## config.mk

```make
export PLATFORM = ihp-sg13g2
export DESIGN_NAME = portal_request_deframer
export DESIGN_NICKNAME = d
export VERILOG_FILES = /design/src/rtl/portal_request_deframer_pkg.sv /design/src/rtl/portal_request_deframer.sv
export SDC_FILE = /design/constraint.sdc
export NUM_CORES = 1
export LEC_CHECK = 0
export BUFFER_PORTS_ARGS = -buffer_cell sg13g2_buf_2
export CAP_MARGIN = 20
export CELL_PAD_IN_SITES_DETAIL_PLACEMENT = 0
export CELL_PAD_IN_SITES_GLOBAL_PLACEMENT = 1
export CORE_ASPECT_RATIO = 1.5
export CORE_MARGIN = 25
export CORE_UTILIZATION = 35
export CTS_BUF_LIST = sg13g2_buf_8
export CTS_CLUSTER_SIZE = 4
export DETAILED_ROUTE_END_ITERATION = 7
export GPL_ROUTABILITY_DRIVEN = 0
export PLACE_DENSITY_LB_ADDON = 0.25
export SETUP_SLACK_MARGIN = 0.15
export SLEW_MARGIN = 20
export SYNTH_ARGS = -nofsm -noshare
export SYNTH_HDL_FRONTEND = slang
export SYNTH_SLANG_ARGS = --single-unit
```

## constraint.sdc

```tcl
create_clock -name CLK -period 1.7 [get_ports CLK]
set_clock_uncertainty 0.2 [all_clocks]
set_input_delay 0.17 -clock CLK [delete_from_list [all_inputs] [get_ports CLK]]
set_output_delay 0.17 -clock CLK [all_outputs]
set_load 0.03 [all_outputs]
```

## src/rtl/portal_request_deframer_pkg.sv

```systemverilog
// Shared definitions for the portal request deframer: FSM states,
// header field layout and the default payload depth.
package portal_request_deframer_pkg;

   localparam int DEFAULT_MAX_WORDS = 4;

   localparam int METHOD_LSB = 16;
   localparam int METHOD_W   = 16;
   localparam int LENGTH_LSB = 0;
   localparam int LENGTH_W   = 16;

   typedef enum logic [1:0] {
      IDLE    = 2'd0,
      PAYLOAD = 2'd1,
      HOLD    = 2'd2,
      DRAIN   = 2'd3
   } stateT;

endpackage

```

## src/rtl/portal_request_deframer.sv

```systemverilog
// Reassembles a portal write stream (header + payload words) into one
// message and holds it until the downstream consumer takes it.
module portal_request_deframer
   import portal_request_deframer_pkg::*;
#(
   parameter int MAX_WORDS = DEFAULT_MAX_WORDS
) (
   input  logic                    CLK,
   input  logic                    nRST,
   input  logic                    in_enq__ENA,
   input  logic [31:0]             in_enq_v,
   input  logic                    in_enq_last,
   output logic                    in_enq__RDY,
   output logic                    out_enq__ENA,
   output logic [15:0]             out_enq_method,
   output logic [32*MAX_WORDS-1:0] out_enq_payload,
   output logic [3:0]              out_enq_count,
   input  logic                    out_enq__RDY,
   output logic [7:0]              err_count
);

   localparam logic [LENGTH_W-1:0] MAX_LEN = LENGTH_W'(MAX_WORDS);

   stateT               state;
   stateT               nextState;
   logic                errPulse;
   logic [3:0]          idx;
   logic [METHOD_W-1:0] method;
   logic [LENGTH_W-1:0] length;
   logic [3:0]          count;
   logic [7:0]          errCount;
   logic [31:0]         payloadBuf [MAX_WORDS];

   logic [METHOD_W-1:0] hdrMethod;
   logic [LENGTH_W-1:0] hdrLength;
   logic [LENGTH_W-1:0] nextIdx;

   assign hdrMethod = in_enq_v[METHOD_LSB +: METHOD_W];
   assign hdrLength = in_enq_v[LENGTH_LSB +: LENGTH_W];
   assign nextIdx   = LENGTH_W'(idx) + LENGTH_W'(1);

   assign in_enq__RDY    = (state != HOLD);
   assign out_enq__ENA   = (state == HOLD) && out_enq__RDY;
   assign out_enq_method = method;
   assign out_enq_count  = count;
   assign err_count      = errCount;

   always_comb begin
      out_enq_payload = '0;
      for (int unsigned i = 0; i < MAX_WORDS; i++) begin
         out_enq_payload[32*i +: 32] = payloadBuf[i];
      end
   end

   always_comb begin
      nextState = state;
      errPulse  = 1'b0;
      case (state)
         IDLE: begin
            if (in_enq__ENA) begin
               if (hdrLength > MAX_LEN || (hdrLength == '0 && !in_enq_last)) begin
                  errPulse  = 1'b1;
                  nextState = in_enq_last ? IDLE : DRAIN;
               end else if (hdrLength == '0) begin
                  nextState = HOLD;
               end else if (in_enq_last) begin
                  errPulse  = 1'b1;
                  nextState = IDLE;
               end else begin
                  nextState = PAYLOAD;
               end
            end
         end
         PAYLOAD: begin
            if (in_enq__ENA) begin
               if (in_enq_last) begin
                  if (nextIdx == length) begin
                     nextState = HOLD;
                  end else begin
                     errPulse  = 1'b1;
                     nextState = IDLE;
                  end
               end else if (nextIdx == length) begin
                  // Length reached without last: the rest of the stream is surplus.
                  errPulse  = 1'b1;
                  nextState = DRAIN;
               end
            end
         end
         DRAIN: begin
            if (in_enq__ENA && in_enq_last) begin
               nextState = IDLE;
            end
         end
         HOLD: begin
            if (out_enq__ENA) begin
               nextState = IDLE;
            end
         end
         default: nextState = IDLE;
      endcase
   end

   always_ff @(posedge CLK) begin
      if (!nRST) begin
         state    <= IDLE;
         idx      <= '0;
         method   <= '0;
         length   <= '0;
         count    <= '0;
         errCount <= '0;
         for (int unsigned i = 0; i < MAX_WORDS; i++) begin
            payloadBuf[i] <= '0;
         end
      end else begin
         state <= nextState;
         if (errPulse && errCount != '1) begin
            errCount <= errCount + 8'd1;
         end
         if (state == IDLE && in_enq__ENA) begin
            method <= hdrMethod;
            length <= hdrLength;
            idx    <= '0;
            count  <= '0;
            for (int unsigned i = 0; i < MAX_WORDS; i++) begin
               payloadBuf[i] <= '0;
            end
         end else if (state == PAYLOAD && in_enq__ENA) begin
            // Match-based write keeps every store inside the buffer.
            for (int unsigned i = 0; i < MAX_WORDS; i++) begin
               if (idx == 4'(i)) begin
                  payloadBuf[i] <= in_enq_v;
               end
            end
            idx <= idx + 4'd1;
            if (nextState == HOLD) begin
               count <= nextIdx[3:0];
            end
         end
      end
   end

endmodule

```

==> impl_metrics.json <==
{
  "r2r_cells": 9,
  "pwr-share-clk": 0.342,
  "p_per_area_mw_per_mm2": 460,
  "maxCapViolCount": 0,
  "clockRootBuffer": "buf_8",
  "initial_core_util": 0.355,
  "tritoncts": "done",
  "grt_usage": 0.0777,
  "clk_pin_slew_worst_paths_ns": 0.03,
  "reg2reg_from": "length[9]",
  "wl_per_cell_um": 26.6,
  "setup_violations": 0,
  "final_cell_mix": "nand2_1, buf_2, tiehi",
  "grt-ovfl-total": 0,
  "synthDominantCellAreaShare": 0.587,
  "drt_first_pass_iters": 5,
  "core_area_mm2": 0.0418,
  "postPlaceCellArea_mm2": 0.0186,
  "die-width_um": 218,
  "r2r_slack_ns": 0.005,
  "worstSetupEndpoint": "err_count[2]",
  "yosysUniqueCellTypes": 36,
  "vdd_drop_max_mv": 6.14,
  "portBuffers": 194,
  "drt_iter0_drc": 355,
  "slew_viol_final": 0,
  "htreeDepth": 5,
  "syn_inst": 884,
  "grt_pass1_vias": 7813,
  "violations": "max-fanout violations",
  "fillers": 2486,
  "fmax_ghz": 0.590,
  "dieArea_mm2": 0.0660,
  "clk_latency_ns": 0.31,
  "antenna_found_initial": 0,
  "power_mw": 9.91,
  "period_minus_slack_ns": 1.69,
  "dpl.hpwl_um": 29700,
  "syn-cell-area_mm2": 0.0149,
  "seq_power_share": 0.587,
  "drc": 0,
  "num_tap_cells": 0,
  "status": "complete, but fails checks",
  "start_kind": "flop",
  "row_count": 66,
  "num_vias": 7492,
  "final_cell_area_mm2": 0.0216,
  "internal_power_mw": 8.22,
  "vias_per_cell": 5.15,
  "worstPathRequired_ns": 1.68,
  "cts_inserted_buffers": 49,
  "timing.rr.end": "err_count[2]",
  "cts_sinks": 178,
  "ant_nets": 0,
  "ys.flop_type": "dfrbpq_1",
  "cts_buffer_depth": 3,
  "avgSynthCellArea_um2": 16.8,
  "relSlewSlack": 0.871,
  "final_common_cell": "nand2_1",
  "grt_max_degree": 17,
  "grt_pass1_wl_um": 56700,
  "pwr-share-comb": 0.070,
  "dp.cells": 1326,
  "finalNonFillerCells": 1456,
  "nets": 1481,
  "power.switching_mw": 1.69,
  "cp.arrival_ns": 1.67,
  "final_util": 0.516,
  "hold_viol": 0,
  "areaGrowthSynthToFinish_pct": 45.2,
  "routed_wl_um": 38700,
  "ys_seq_area_frac": 0.587,
  "diodes": 0,
  "layout-drive-gt1-share": 0.255,
  "setup-tns-final_ns": 0,
  "yosys-top-cells-area": "dfrbpq_1, nand2_1, o21ai_1",
  "power_leakage_nw": 1390,
  "crit_start": "length[9]",
  "crit_type": "flop to flop",
  "die_y_um": 302,
  "drv_fanout": 1,
  "hold_class": "primary input to flop",
  "period_share": 0.997,
  "ys_warn_count": 1,
  "crit_path_max_fanout": 7,
  "cp-end-kind": "flop",
  "ys_ff_latch": 178,
  "rsz0062_at_grt": "yes",
  "worstMarginPinSlew_ns": 0.323,
  "post-synth-top-area-cell": "dfrbpq_1",
  "io_pins": 195,
  "p_sw_frac": 0.170
}
## layout make-up
type	instances	area, um2	area share
repair buffers	408	4830	0.224
clock inverters	14	76.2	0.00353
inverters	9	50.8	0.00236
tie cells	178	1290	0.0599
multi-input cells	620	5430	0.252
flip-flops and latches	178	8730	0.405
clock buffers	49	1160	0.0536
## per-stage QoR
step / hold slack [ns] / worst slack, ns
finish: 0.0191 / 0.00504
floorplan: 0.0656 / 0.112
detailed placement: 0.0843 / -0.294
global placement: 0.0787 / -0.272
CTS: 0.00289 / 0.0193
global route: 0.00391 / -0.0811
## Yosys cell counts (4+ instances only)
master	instances
mux2_1	5
or3_1	4
dfrbpq_1	178
and2_1	12
buf_1	48
nand2b_1	36
nand4_1	4
nor3_1	7
buf_2	15
inv_1	8
or2_1	4
a21oi_1	73
nand2_1	271
nand3_1	39
buf_4	6
o21ai_1	111
nor2b_1	8
buf_8	5
nor4_1	6
nor2_1	16
## cells by family (layout without fill, tap and decap cells)
| logic type | Yosys count | after routing | synth area share |
|---|---|---|---|
| simple gates | 419 | 419 | 0.227 |
| flops | 178 | 178 | 0.587 |
| xor+xnor | 5 | 5 | 0.00489 |
| buf+inv | 85 | 480 | 0.0559 |
| other cells | 1 | 178 | 0.000489 |
| compound gates | 191 | 191 | 0.118 |
| mux | 5 | 5 | 0.00611 |
## worst max-delay path, stage by stage (launching register included)
cell and delay (ns):
dfrbpq_1 0.18, nor4_2 0.14, and2_1 0.12, nand4_1 0.11, buf_2 0.11, or4_1 0.16
a221oi_1 0.21, buf_2 0.17, o21ai_1 0.07, a21oi_1 0.08
## flip-flops by register name, summed over array words and instances (netlist names)
name            flops
state               2
idx                 4
length             16
out_enq_count       4
out_enq_method     16
payloadBuf        128
err_count           8
## power by group through the flow
stage	sequential, mW	clock [mW]	combinational [mW]
after CTS	5.81	3.47	0.655
after detailed placement	5.86	0	0.591
after global placement	5.86	0	0.591
final	5.82	3.39	0.698
after global routing	5.82	3.66	0.771
after floorplan	5.91	0	0.292
## how the worst min path moves through the flow
stage / depth (start not counted) / to / from / slack [ns]
floorplan: 2 / payloadBuf[0][10] / in_enq_v[10] / 0.07
finish: 4 / payloadBuf[0][9] / in_enq_v[9] / 0.02
CTS: 4 / payloadBuf[3][9] / in_enq_v[9] / 0.003
global route: 4 / payloadBuf[3][9] / in_enq_v[9] / 0.004
global placement: 2 / payloadBuf[2][20] / payloadBuf[2][20] / 0.08
detailed placement: 2 / payloadBuf[0][21] / payloadBuf[0][21] / 0.08
## routing by layer
| metal | global-route usage | wire length [um] |
|---|---|---|
| Metal2 | 0.199 | 21500 |
| Metal3 | 0.118 | 16000 |
| Metal4 | 0.00323 | 1180 |
| Metal5 | 0 | 0 |
## timing repair
action                                  4_1_cts  5_1_grt
endpoints found under the setup margin       78      113
cloned                                        0        0
hold buffers                                 38        0
pin swaps                                    23       46
setup buffers                                 3       26
hold endpoints to repair                    141        0
resized for setup                            16       94
Power figures use the tool's default switching activity.
